`config.mk`:
```
export PLATFORM = ihp-sg13g2
export DESIGN_NAME = fastlock_ctrl_out_monitor
export DESIGN_NICKNAME = d
export VERILOG_FILES = /design/src/rtl/fastlock_ctrl_out_monitor.sv
export SDC_FILE = /design/constraint.sdc
export NUM_CORES = 1
export LEC_CHECK = 0
export ABC_CLOCK_PERIOD_IN_PS = 1600
export BUFFER_PORTS_ARGS = -buffer_cell sg13g2_buf_4
export CAP_MARGIN = 20
export CORE_ASPECT_RATIO = 0.7
export CORE_MARGIN = 24
export CORE_UTILIZATION = 25
export CTS_CLUSTER_DIAMETER = 80
export DETAILED_ROUTE_END_ITERATION = 10
export PLACE_DENSITY_LB_ADDON = 0.25
export SYNTH_ARGS = -nofsm -noshare
export SYNTH_HDL_FRONTEND = slang
export SYNTH_SLANG_ARGS = --single-unit
```
`constraint.sdc`:
```
create_clock -name clk -period 1.6 [get_ports clk]
set_input_delay 0.08 -clock clk [delete_from_list [all_inputs] [get_ports clk]]
set_output_delay 0.08 -clock clk [all_outputs]
set_load 0.1 [all_outputs]
```
`src/rtl/fastlock_ctrl_out_monitor.sv`:
```
// Fast-lock CTRL_OUT monitor: synchronises the AD936x synth-lock indication,
// measures lock latency after each profile change, and flags timeouts and
// loss of lock. Saturating event counters feed the status registers.
module fastlock_ctrl_out_monitor #(
  parameter int GPIO_W         = 64,
  parameter int LOCK_BIT       = 0,
  parameter int PROFILE_W      = 3,
  parameter int DEBOUNCE       = 4,
  parameter int TIMEOUT_CYCLES = 1024,
  parameter int LAT_W          = 16,
  parameter int CNT_W          = 16
) (
  input  logic                 clk,
  input  logic                 resetn,
  input  logic                 enable_i,
  input  logic                 clear_i,
  input  logic [GPIO_W-1:0]    gpio_i,
  input  logic [PROFILE_W-1:0] profile_i,
  output logic                 locked_o,
  output logic                 lock_valid_o,
  output logic [PROFILE_W-1:0] lock_profile_o,
  output logic [LAT_W-1:0]     lock_latency_o,
  output logic                 timeout_o,
  output logic                 lost_lock_o,
  output logic [CNT_W-1:0]     lock_count_o,
  output logic [CNT_W-1:0]     timeout_count_o
);

  localparam int DB_W = $clog2(DEBOUNCE + 1);
  localparam logic [LAT_W:0]   TIMEOUT_L = (LAT_W + 1)'(TIMEOUT_CYCLES);
  localparam logic [LAT_W-1:0] TIMER_MAX = {LAT_W{1'b1}};
  localparam logic [CNT_W-1:0] CNT_MAX   = {CNT_W{1'b1}};
  localparam logic [DB_W-1:0]  DB_LAST   = DB_W'(DEBOUNCE);

  typedef enum logic [2:0] {
    IDLE      = 3'd0,
    WAIT_LOCK = 3'd1,
    DEBOUNCE_S = 3'd2,
    LOCKED    = 3'd3,
    TIMEOUT   = 3'd4
  } state_t;

  state_t               state_q, state_d;
  logic                 sync1_q, sync2_q;
  logic [PROFILE_W-1:0] profile_q;
  logic [LAT_W-1:0]     timer_q, timer_d;
  logic [DB_W-1:0]      db_q, db_d;
  logic                 locked_q, locked_d;
  logic                 lock_valid_q, lock_valid_d;
  logic [PROFILE_W-1:0] lock_profile_q, lock_profile_d;
  logic [LAT_W-1:0]     lock_latency_q, lock_latency_d;
  logic                 timeout_q, timeout_d;
  logic                 lost_lock_q, lost_lock_d;
  logic [CNT_W-1:0]     lock_count_q, lock_count_d;
  logic [CNT_W-1:0]     timeout_count_q, timeout_count_d;

  logic                 lock_s;
  logic                 change_s;
  logic                 timer_hit_s;
  logic [LAT_W-1:0]     timer_inc_s;

  assign lock_s      = sync2_q;
  assign change_s    = (profile_i != profile_q);
  assign timer_inc_s = (timer_q == TIMER_MAX) ? timer_q : timer_q + LAT_W'(1);
  assign timer_hit_s = (({1'b0, timer_q} + (LAT_W + 1)'(1)) == TIMEOUT_L);

  // Next-state, measurement and counter logic; change detect wins unless disabled.
  always_comb begin
    state_d         = state_q;
    timer_d         = timer_q;
    db_d            = db_q;
    locked_d        = locked_q;
    lock_valid_d    = 1'b0;
    lock_profile_d  = lock_profile_q;
    lock_latency_d  = lock_latency_q;
    timeout_d       = 1'b0;
    lost_lock_d     = 1'b0;
    lock_count_d    = lock_count_q;
    timeout_count_d = timeout_count_q;

    if (!enable_i) begin
      state_d  = IDLE;
      locked_d = 1'b0;
    end else if (change_s) begin
      state_d  = WAIT_LOCK;
      timer_d  = '0;
      db_d     = '0;
      locked_d = 1'b0;
    end else begin
      case (state_q)
        IDLE: begin
          state_d = IDLE;
        end
        WAIT_LOCK: begin
          timer_d = timer_inc_s;
          if (timer_hit_s) begin
            state_d   = TIMEOUT;
            timeout_d = 1'b1;
          end else if (lock_s) begin
            state_d = DEBOUNCE_S;
            db_d    = DB_W'(1);
          end else begin
            state_d = WAIT_LOCK;
          end
        end
        DEBOUNCE_S: begin
          timer_d = timer_inc_s;
          if (timer_hit_s) begin
            state_d   = TIMEOUT;
            timeout_d = 1'b1;
          end else if (!lock_s) begin
            state_d = WAIT_LOCK;
          end else if (db_q == DB_LAST) begin
            state_d        = LOCKED;
            locked_d       = 1'b1;
            lock_valid_d   = 1'b1;
            lock_latency_d = timer_q + LAT_W'(1);
            lock_profile_d = profile_q;
          end else begin
            db_d = db_q + DB_W'(1);
          end
        end
        LOCKED: begin
          if (!lock_s) begin
            state_d     = WAIT_LOCK;
            lost_lock_d = 1'b1;
            locked_d    = 1'b0;
            timer_d     = '0;
          end else begin
            state_d = LOCKED;
          end
        end
        TIMEOUT: begin
          state_d = TIMEOUT;
        end
        default: begin
          state_d  = IDLE;
          locked_d = 1'b0;
        end
      endcase
    end

    // Clear dominates any coincident increment; both counters saturate.
    if (clear_i) begin
      lock_count_d    = '0;
      timeout_count_d = '0;
    end else begin
      if (lock_valid_d && (lock_count_q != CNT_MAX)) begin
        lock_count_d = lock_count_q + CNT_W'(1);
      end else begin
        lock_count_d = lock_count_q;
      end
      if (timeout_d && (timeout_count_q != CNT_MAX)) begin
        timeout_count_d = timeout_count_q + CNT_W'(1);
      end else begin
        timeout_count_d = timeout_count_q;
      end
    end
  end

  // State, synchroniser and registered outputs.
  always_ff @(posedge clk or negedge resetn) begin
    if (!resetn) begin
      state_q         <= IDLE;
      sync1_q         <= 1'b0;
      sync2_q         <= 1'b0;
      profile_q       <= '0;
      timer_q         <= '0;
      db_q            <= '0;
      locked_q        <= 1'b0;
      lock_valid_q    <= 1'b0;
      lock_profile_q  <= '0;
      lock_latency_q  <= '0;
      timeout_q       <= 1'b0;
      lost_lock_q     <= 1'b0;
      lock_count_q    <= '0;
      timeout_count_q <= '0;
    end else begin
      state_q         <= state_d;
      sync1_q         <= gpio_i[LOCK_BIT];
      sync2_q         <= sync1_q;
      profile_q       <= profile_i;
      timer_q         <= timer_d;
      db_q            <= db_d;
      locked_q        <= locked_d;
      lock_valid_q    <= lock_valid_d;
      lock_profile_q  <= lock_profile_d;
      lock_latency_q  <= lock_latency_d;
      timeout_q       <= timeout_d;
      lost_lock_q     <= lost_lock_d;
      lock_count_q    <= lock_count_d;
      timeout_count_q <= timeout_count_d;
    end
  end

  assign locked_o        = locked_q;
  assign lock_valid_o    = lock_valid_q;
  assign lock_profile_o  = lock_profile_q;
  assign lock_latency_o  = lock_latency_q;
  assign timeout_o       = timeout_q;
  assign lost_lock_o     = lost_lock_q;
  assign lock_count_o    = lock_count_q;
  assign timeout_count_o = timeout_count_q;

endmodule

```
[Yosys cells after proc, flatten, opt, wreduce, memory -nomap -nowiden]
Cells that the tools add are included.
Operators by class
  add/sub/neg operators: 5
  multiply operators: 0
  div/mod/pow operators: 0
  order comparisons: 0
  eq/ne operators: 23
  shift operators: 0
  muxes and demuxes: 45
  bitwise operators: 2
  reductions and logical operators: 13
Operators by type and width (number)
  16-bit two-way mux: 7
  16-bit by 1-bit adder with 16-bit output (second input constant): 3
  3-bit two-way mux: 12
  16-bit != test (second input constant): 2
  16-bit case mux with 2 select lines: 1
  3-bit != test (second input constant): 7
  1-bit two-way mux: 20
  16-bit by 1-bit adder with 17-bit output (second input constant): 1
  17-bit by 11-bit equality test with 1-bit output (second input constant): 1
  16-bit equality test (second input constant): 1
  4-bit != test (second input constant): 4
  3-bit case mux with 4 select lines: 1
  7-bit AND reduction: 1
  3-bit by 2-bit equality test with 1-bit output (second input constant): 2
  3-bit equality test (second input constant): 2
  6-bit != test (second input constant): 1
  3-bit case mux with 2 select lines: 1
  6-bit AND reduction: 1
  3-bit nonzero test: 2
  5-bit AND reduction: 1
  2-bit two-way mux: 2
  4-bit AND reduction: 1
  2-bit nonzero test: 2
  3-bit by 1-bit adder with 3-bit output (second input constant): 1
  other kinds (9): 11
Storage, ports and cells
  flip-flop bits (word level): 82
  bits in latches: 0
  RAM bits: 0
  bits in read-only memories: 0
  input bits: 71
  output and inout port bits: 55
  logic and storage cells: 102
  memories kept: 0

[Longest topological paths before layout]
Gate-level depths: netlist (run 1).
  depth in word-level cells: 10
  depth in mapped cells: 10
  depth with buffers taken out: 6

[Worst setup path before layout (run 1)]
Ideal clock, no wire load.
  path type: reg-to-reg
  from: register timeout_count_q[1] (netlist: timeout_count_o[1])
  to: register timeout_count_q[12] (netlist: timeout_count_o[12])
  setup time: 0.118 ns
  arrival: 1.452 ns
  required time: 1.482 ns
  path slack: 0.029 ns
  stages on the path, launching flop included: 7
  path buffers: 0
  period minus slack after synthesis: 1.571 ns
  cell sequence: dfrbpq_1 and2_1 and3_1 nand4_1 nor4_2 nand4_1 mux2_1
Between the ends
  cells in the longest elaborated chain, start to end: 3
  elaborated cells between the ends (all ways): 6
  those cells by class: 1 x add/sub; 1 x eq/ne; 2 x mux; 2 x reduce/logical
Ends and longest elaborated chain
  from (decl): RTL line 55  | logic [CNT_W-1:0] timeout_count_q, timeout_count_d;
  from (signal assigned): RTL line 192  | timeout_count_q <= timeout_count_d;
  16-bit by 1-bit adder with 16-bit output or 16-bit != test (tied branches): RTL line 154, 153
  16-bit two-way mux or 1-bit logical AND (tied branches): RTL line 153  | if (timeout_d && (timeout_count_q != CNT_MAX)) begin
  16-bit two-way mux or 2-bit nonzero test (tied branches)
Parallel ways exist; a longest one is shown, timed or not. The select of a mux whose other input is x is not followed.
A chain may end at the register's enable or synchronous reset.

[Worst setup path after layout (run 1)]
  from: register timer_q[10]
  to: register lock_count_q[11] (netlist: lock_count_o[11])
Between the ends
  cells in the longest elaborated chain, start to end: 8
Ends and longest elaborated chain
  from (decl): RTL line 46  | logic [LAT_W-1:0] timer_q, timer_d;
  from (signal assigned): RTL line 183  | timer_q <= timer_d;
  16-bit by 1-bit adder with 17-bit output: RTL line 65  | assign timer_hit_s = (({1'b0, timer_q} + (LAT_W + 1)'(1)) == TIMEOUT_L);
  17-bit by 11-bit equality test with 1-bit output: RTL line 65
  1-bit two-way mux: RTL line 108  | if (timer_hit_s) begin
  1-bit two-way mux: RTL line 90  | case (state_q)
  1-bit two-way mux: RTL line 84  | end else if (change_s) begin
  1-bit two-way mux: RTL line 81  | if (!enable_i) begin
  1-bit logical AND: RTL line 148  | if (lock_valid_d && (lock_count_q != CNT_MAX)) begin
  2-bit nonzero test (no line)
  to (signal assigned): RTL line 191  | lock_count_q <= lock_count_d;
  to (decl): RTL line 54  | logic [CNT_W-1:0] lock_count_q, lock_count_d;
Every way passes these cells.

==> results of run 1 <==
[layout make-up]
type,count,share of cell area (%)
sequential,82,38.3
clock inverter,14,0.726
clock buffer,17,7.14
multi-input combinational,347,35.5
inverter,15,0.778
timing repair buffer,159,17.6
[synth_stat cells, drive strengths merged]
master       number
nand3b            1
nor4             16
nand2b           17
or2               7
dfrbpq           82
nand4             8
mux2             31
nand2            29
nor2b            23
buf              32
inv              15
o21ai            48
xor2             11
a21o              6
nor3             12
nand3            21
and2             13
dlygate4sd2       1
nor2             44
a22oi             2
xnor2            15
a21oi            21
a221oi            2
and4              9
or3               3
and3              8
[stage by stage]
step / instances / setup WS, ps
2_1_floorplan: 477 / 29.4
3_3_place_gp: 584 / -42.8
3_5_place_dp: 584 / -18.0
4_1_cts: 621 / -2.57
5_1_grt: 634 / -103
6_report: 634 / 34.3
[per-layer routing]
layer | global-route usage (%) | vias to the layer above | share of wire [%]
Metal1 | - | 2014 | -
Metal2 | 9.86 | 1723 | 51
Metal3 | 7.75 | 31 | 49
Metal4 | 0 | 0 | 0.61
Metal5 | 0 | - | 0
[cells by family (layout without fill, tap and decap cells)]
group,Yosys count,in the layout,share of synthesized area (%)
AOI/OAI and AO/OA,79,79,9.30
xor gates and xnor gates,26,26,4.63
buffers and inverters,48,205,5.59
DFF,82,82,49.3
muxes,31,31,6.90
and+or+nand+nor,211,211,24.3
[flip-flops by register name, indices dropped and copies added (netlist names), 3 cells and up]
name / flops
lock_count_o: 16
lock_latency_o: 16
timeout_count_o: 16
timer_q: 16
db_q: 3
lock_profile_o: 3
profile_q: 3
state_q: 3
[power by group]
part	switching [mW]	internal, mW	total [mW]
Clock	0.722	1.53	2.25
Sequential	0.00637	2.78	2.79
Combinational	0.107	0.0648	0.172
Total	0.836	4.37	5.21
[worst register-to-register path: stages, from the launching register on]
cell      delay (ps)
dfrbpq_1         230
and4_2           230
a21oi_1           90
a21oi_1          140
o21ai_1          110
buf_2            100
buf_2            100
buf_8             90
nor4_1           180
mux2_1           200
[repair_timing]
action	in CTS	in global routing
hold buffers	6	0
setup endpoints to repair	4	67
pin swaps	0	22
gates resized for setup	2	23
setup buffers	0	15
hold endpoints to repair	6	0
[path summary, 6_finish.rpt]
path                        startpoint  cells after the start               end  slack [ps]
max in group asynchronous       resetn                      4           sync1_q         690
min in group asynchronous       resetn                      2   lock_count_o[7]         340
setup / recovery           timer_q[10]                      9  lock_count_o[11]          30
hold reg to reg                sync1_q                      0            lock_s         180
setup reg to reg           timer_q[10]                      9  lock_count_o[11]          30
hold / removal                enable_i                      4           db_q[0]          40
==> flow_summary.ini, run 1 <==
[critical_path]
critPathTopFamily = simple AND/OR/NAND/NOR gates
worst_ep_arrival_time_ps = 1760
cp-end-kind = flip-flop
crit_slowest_cell = dfrbpq_1
critPathKind = flip-flop to flip-flop
crit_buf_inv = 3
crit_path_start_kind = flip-flop
cpPeakStageDelay_ps = 230
cp_cell_sequence = and4_2, a21oi_1, a21oi_1, o21ai_1, buf_2, buf_2, buf_8, nor4_1, mux2_1
crit_fanout = 8
worstPathRequired_ps = 1800

[routing]
wl_metal3_mm = 8.21
metal4_wirelength_um = 103
drc_errors = 0
wl_per_cell_um = 26.7
dr.pass1.iters = 4
drt_wl_total_mm = 16.9
drt-metal2-wl_mm = 8.59
vias = 3768
via_per_inst = 5.94
antenna_left = 0
detail_route.iter0.violations = 164

[layout]
final_cell_area_um2 = 10500
diodes = 0
nFillCells = 2082
nets = 693
final_cell_mix = dfrbpq_1, buf_4, buf_1
final_common_cell = dfrbpq_1
regArea_um2 = 4020
syn_to_final_growth_pct = 28.7
multiInputGateArea_um2 = 3720
postLayoutCoreUtil_pct = 33.0
drive_gt1_share_pct = 19.4

[timing]
rsz0062_at_grt = yes
hold_viol = 0
setup_viol = 0
finalCriticalPeriod_ps = 1570
relSlewSlack_pct = 90.6
period_share_pct = 97.9
drv_fanout = 1
hold-worst-slack_ps = 35.4
maxClockFrequency_ghz = 0.639
skew_ps = 32.5
drv_slew = 0
worstMarginPinSlew_ps = 237
setup_tns_ps = 0

[outcome]
failed_checks = fanout limit
status = finished, violations left

[floorplanning]
dieArea_um2 = 52500
die_height_um = 199
core_region_area_um2 = 31800
rows = 39
nWellTaps = 0
initial_utilization_pct = 25.7
die_w_um = 264
io-pin-count = 126

[cts]
cts_buffer_depth = 2
h-tree-depth = 4
cts_buffers = 17
cts_sinks = 82
clkTransAtPathRegs_ps = 30
cts-root-buf = buf_8
clk_latency_ps = 320
cts_tree = built

[synthesis]
ys_ff_latch = 82
netlist_instances = 477
seq_area_frac_synth_pct = 49.3
synthesis.area_um2 = 8150
yosys.area.top_type_share_pct = 49.3
ys_warn_count = 1
ys_types = 35
synth_top_cell_by_area = dfrbpq_1
synth.area.top_cells = dfrbpq_1, mux2_1, o21ai_1
synth_nets = 548
syn_area_per_cell_um2 = 17.1

[placed_design]
dpl-instance-area_um2 = 9380
hpwl_mm = 13.1
place.gp.congestion = 0.493
port_buffers = 62

[worst_hold_path]
hold_class = primary input to flip-flop

[global_routing]
grt_usage_pct = 4.35
globalRoute.totalOverflow = 0
grt_max_degree = 17
grt_pass1_vias = 3979
grt_pass1_wl_mm = 26.0
grt_antenna_before_repair = 0

[power_and_ir_drop]
p_leak_nw = 1390
p_per_area_nw_per_um2 = 496
peakVddDrop_v = 0.00501
power_mw = 5.21

[flow_run]
maxCapViolations = 0
Note: power is estimated with default switching activity, not from simulation.
==> run 2: changes to the inputs <==
--- a/config.mk
+++ b/config.mk
@@ -10,7 +10,8 @@
 export CAP_MARGIN = 20
 export CORE_ASPECT_RATIO = 0.7
 export CORE_MARGIN = 24
-export CORE_UTILIZATION = 25
+export CORE_UTILIZATION = 49
+export CTS_BUF_LIST = sg13g2_buf_16
 export CTS_CLUSTER_DIAMETER = 80
 export DETAILED_ROUTE_END_ITERATION = 10
 export PLACE_DENSITY_LB_ADDON = 0.25
==> run 2 against run 1 <==
  * The run still ends with fanout limit unresolved
  * Combinational power decreased by 8%
  * Setup slack improved by 50 ps
  * Hold slack improved by 18 ps
  * Clock power about the same
  * Die area decreased by 40%
  * Clock skew decreased by 17 ps
  * Critical path type is now primary input to flip-flop
==> flow_summary.ini, run 2 (synthesized netlist as in run 1, its figures left out) <==
[outcome]
status = finished, violations left
failed_checks = fanout limit

[timing]
maxClockFrequency_ghz = 0.660
drv_slew = 0
rsz0062_at_grt = yes
skew_ps = 15.7
setup_viol = 0
worstMarginPinSlew_ps = 238
finalCriticalPeriod_ps = 1520
hold_viol = 0
setup_tns_ps = 0
drv_fanout = 1
period_share_pct = 94.7
relSlewSlack_pct = 90.5

[routing]
antenna_left = 0
wl_per_cell_um = 25.7
drt_wl_total_mm = 15.9
dr.pass1.iters = 4
detail_route.iter0.violations = 209
vias = 3818
via_per_inst = 6.17
drc_errors = 0

[floorplanning]
nWellTaps = 0
die_w_um = 202
initial_utilization_pct = 51.9
io-pin-count = 126
core_region_area_um2 = 15700
die_height_um = 156
dieArea_um2 = 31500
rows = 27

[global_routing]
grt_max_degree = 17
grt_pass1_wl_mm = 25.3
grt_pass1_vias = 3898
grt_antenna_before_repair = 0
grt_usage_pct = 6.88
globalRoute.totalOverflow = 0

[critical_path]
cp-end-kind = flip-flop
cp.depth = 9
reg2reg_slack_ps = 110
rr_worst_depth = 9
crit_fanout = 7
worstPathRequired_ps = 1710
cpPeakStageDelay_ps = 370
cp_cell_sequence = dlygate4sd3_1, buf_4, xor2_1, nor4_2, buf_4, nand2_2, nor4_2, nand4_1, mux2_1
worst_ep_arrival_time_ps = 1620
crit_path_end = timeout_count_o[12]
crit_buf_inv = 3
crit_path_start_kind = primary input
crit_start = profile_i[1]
crit_slowest_cell = dlygate4sd3_1
regToRegStartpoint = timer_q[12]
critPathTopFamily = simple AND/OR/NAND/NOR gates
r2r-end = timer_q[3]
critPathKind = primary input to flip-flop

[layout]
postLayoutCoreUtil_pct = 65.5
final_common_cell = dfrbpq_1
final_cell_mix = dfrbpq_1, buf_4, buf_1
drive_gt1_share_pct = 18.6
syn_to_final_growth_pct = 26.3
nets = 678
final_cell_area_um2 = 10300
diodes = 0

[power_and_ir_drop]
peakVddDrop_v = 0.0182
p_leak_nw = 415
p_per_area_nw_per_um2 = 504

[cts]
h-tree-depth = 4
cts-root-buf = buf_16
clkTransAtPathRegs_ps = 20
clk_latency_ps = 220
cts_buffers = 17
cts_tree = built
cts_buffer_depth = 2
cts_sinks = 82

[flow_run]
maxCapViolations = 0

[placed_design]
port_buffers = 62
hpwl_mm = 12.2
dpl-instance-area_um2 = 9250
place.gp.congestion = 0.501

[worst_hold_path]
hold_class = primary input to asynchronous set/reset pin
[run 2: metrics by stage]
step                cells  worst slack, ps  hold WS (ps)  power [mW]
floorplan             477             29.4           112        2.90
global placement      576             74.0           174        2.96
detailed placement    576             49.8           174        2.96
CTS                   611             15.4          53.0        5.21
global route          619            -17.1          18.0        5.32
finish                619             84.4          53.0        5.18
[run 2: layout make-up]
class / instances / area, µm²
clock buffer: 17 / 771
clock inverter: 14 / 76.2
fill: 758 / 5430
inverter: 15 / 81.6
multi-input combinational: 347 / 3720
sequential: 82 / 4020
timing repair buffer: 144 / 1620
[run 2: what timing repair did]
| item | 4_1_cts | 5_1_grt |
|---|---|---|
| setup buffers | 0 | 8 |
| resized for setup | 0 | 18 |
| endpoints found under the setup margin | 0 | 45 |
| hold buffers | 4 | 0 |
| endpoints found under the hold margin | 4 | 0 |
[run 2: how the worst min path moves through the flow]
stage                                endpoint  depth (start not counted)  slack, ps
after floorplan                  profile_q[0]                          0        110
after global placement                sync1_q                          1        170
after detailed placement              sync1_q                          1        170
after CTS                  timeout_count_o[9]                          1         50
after global routing      timeout_count_o[13]                          1         20
final                     timeout_count_o[13]                          1         50
[run 2: routing by layer]
| layer | global-route usage [%] | wire length [µm] | vias to the layer above |
|---|---|---|---|
| Metal3 | 12.1 | 7750 | 77 |
| Metal1 | - | - | 1988 |
| Metal5 | 0 | 0 | - |
| Metal2 | 15.8 | 7860 | 1753 |
| Metal4 | 0.0142 | 320 | 0 |
[run 2: power breakdown]
part	internal, mW	total, mW	switching (mW)
Sequential	2.78	2.79	0.00740
Combinational	0.0560	0.159	0.103
Clock	1.56	2.23	0.675
Total	4.40	5.18	0.786
==> run 3: changes to the inputs <==
--- a/config.mk
+++ b/config.mk
@@ -14,6 +14,7 @@
 export CTS_BUF_LIST = sg13g2_buf_16
 export CTS_CLUSTER_DIAMETER = 80
 export DETAILED_ROUTE_END_ITERATION = 10
+export MAX_ROUTING_LAYER = Metal4
 export PLACE_DENSITY_LB_ADDON = 0.25
 export SYNTH_ARGS = -nofsm -noshare
 export SYNTH_HDL_FRONTEND = slang
==> run 3 against run 2 <==
  * The run still ends with fanout limit unresolved
  * Global-route usage up 2.7 points
  * Routed wire length is 0.15% lower
  * Critical path depth shrank 1
  * Flip-flop and latch count unchanged
  * Critical endpoint is now timer_q[8]
==> flow_summary.ini, run 3 (synthesized netlist as in run 1, its figures left out) <==
[placed_design]
place_ws_ps = 49.8
hpwl_mm = 12.2
dpl-instance-area_um2 = 9250
place.gp.congestion = 0.619
port_buffers = 62

[floorplanning]
io-pin-count = 126
die_height_um = 156
rows = 27
core_region_area_um2 = 15700
nWellTaps = 0
initial_utilization_pct = 51.9
die_w_um = 202
dieArea_um2 = 31500

[cts]
cts_sinks = 82
h-tree-depth = 4
cts_tree = built
cts-root-buf = buf_16
cts_buffers = 17
clkTransAtPathRegs_ps = 20
cts_buffer_depth = 2
clk_latency_ps = 220

[critical_path]
crit_buf_inv = 2
crit_fanout = 8
crit_path_start_kind = flip-flop
cpPeakStageDelay_ps = 210
cp-end-kind = flip-flop
critPathKind = flip-flop to flip-flop
worst_ep_arrival_time_ps = 1610
critPathTopFamily = simple AND/OR/NAND/NOR gates
cp_cell_sequence = and4_1, and4_1, buf_2, nand3_1, o21ai_1, or2_1, buf_8, o21ai_1
crit_slowest_cell = dfrbpq_2
worstPathRequired_ps = 1690

[timing]
worstMarginPinSlew_ps = 234
skew_ps = 8.68
drv_slew = 0
finalCriticalPeriod_ps = 1520
drv_fanout = 1
period_share_pct = 95.0
hold_viol = 0
relSlewSlack_pct = 90.7
setup_slack_ps = 79.7
setup_viol = 0
maxClockFrequency_ghz = 0.658
setup_tns_ps = 0

[layout]
diodes = 0
drive_gt1_share_pct = 18.7
final_common_cell = dfrbpq_1
nets = 678
syn_to_final_growth_pct = 26.3
final_cell_area_um2 = 10300
final_cell_mix = dfrbpq_1, buf_4, buf_1

[power_and_ir_drop]
p_leak_nw = 414
p_per_area_nw_per_um2 = 503
peakVddDrop_v = 0.0184

[outcome]
status = finished, violations left
failed_checks = fanout limit

[global_routing]
grt_max_degree = 17
grt_antenna_before_repair = 0
grt_pass1_wl_mm = 25.4
grt_pass1_vias = 3917
globalRoute.totalOverflow = 0
grt_usage_pct = 9.61

[routing]
drt_wl_total_mm = 15.9
vias = 3783
wl_per_cell_um = 25.7
detail_route.iter0.violations = 245
antenna_left = 0
drc_errors = 0
via_per_inst = 6.11
dr.pass1.iters = 4

[flow_run]
maxCapViolations = 0

[worst_hold_path]
hold_class = primary input to asynchronous set/reset pin
## run 3: cell types whose count changed in the layout (fill, tap and decap cells not counted)
cell / before / now
or2_2: 1 / 0
a21oi_2: 1 / 2
dfrbpq_1: 80 / 79
or2_1: 6 / 7
a21oi_1: 20 / 19
dfrbpq_2: 2 / 3
## run 3: cell type report
type / count / area [µm²]
Sequential cell: 82 / 4020
Multi-Input combinational cell: 347 / 3730
Timing Repair Buffer: 144 / 1620
Inverter: 15 / 81.6
Clock inverter: 14 / 76.2
Clock buffer: 17 / 771
Fill cell: 762 / 5430
## run 3: per-stage QoR
stage | power (mW) | utilization (%) | std cells | hold slack [ps]
floorplan | 2.90 | - | 477 | 112
global placement | 2.96 | 58.8 | 576 | 174
detailed placement | 2.96 | 58.8 | 576 | 174
CTS | 5.21 | 64.6 | 611 | 53.0
global route | 5.32 | 65.5 | 619 | 30.1
finish | 5.18 | 65.5 | 619 | 60.5
## run 3: power breakdown
group / switching (mW) / total (mW) / internal, mW
sequential: 0.00723 / 2.79 / 2.79
clock: 0.673 / 2.23 / 1.56
combinational: 0.103 / 0.159 / 0.0559
## run 3: path summary, 6_finish.rpt
check | start | end | slack [ps] | depth (start not counted)
setup / recovery | timer_q[12] | timer_q[8] | 80 | 8
hold / removal | resetn | timeout_count_o[13] | 60 | 1
setup reg to reg | timer_q[12] | timer_q[8] | 80 | 8
max in group asynchronous | resetn | lock_latency_o[9] | 970 | 4
hold reg to reg | sync1_q | lock_s | 200 | 0
min in group clk | enable_i | state_q[0] | 110 | 3
## run 3: metal layers
metal   vias to the layer above  global-route usage (%)  wire, µm
Metal1                     1984                       -         -
Metal2                     1718                    15.9      7790
Metal3                       81                    12.1      7720
Metal4                        0                  0.0142       396
Metal5                        -                       -         0
## run 3: repair_timing
action,in CTS,in global routing
resized for setup,0,19
endpoints found under the hold margin,4,0
setup endpoints to repair,0,48
setup buffers,0,8
hold buffers,4,0
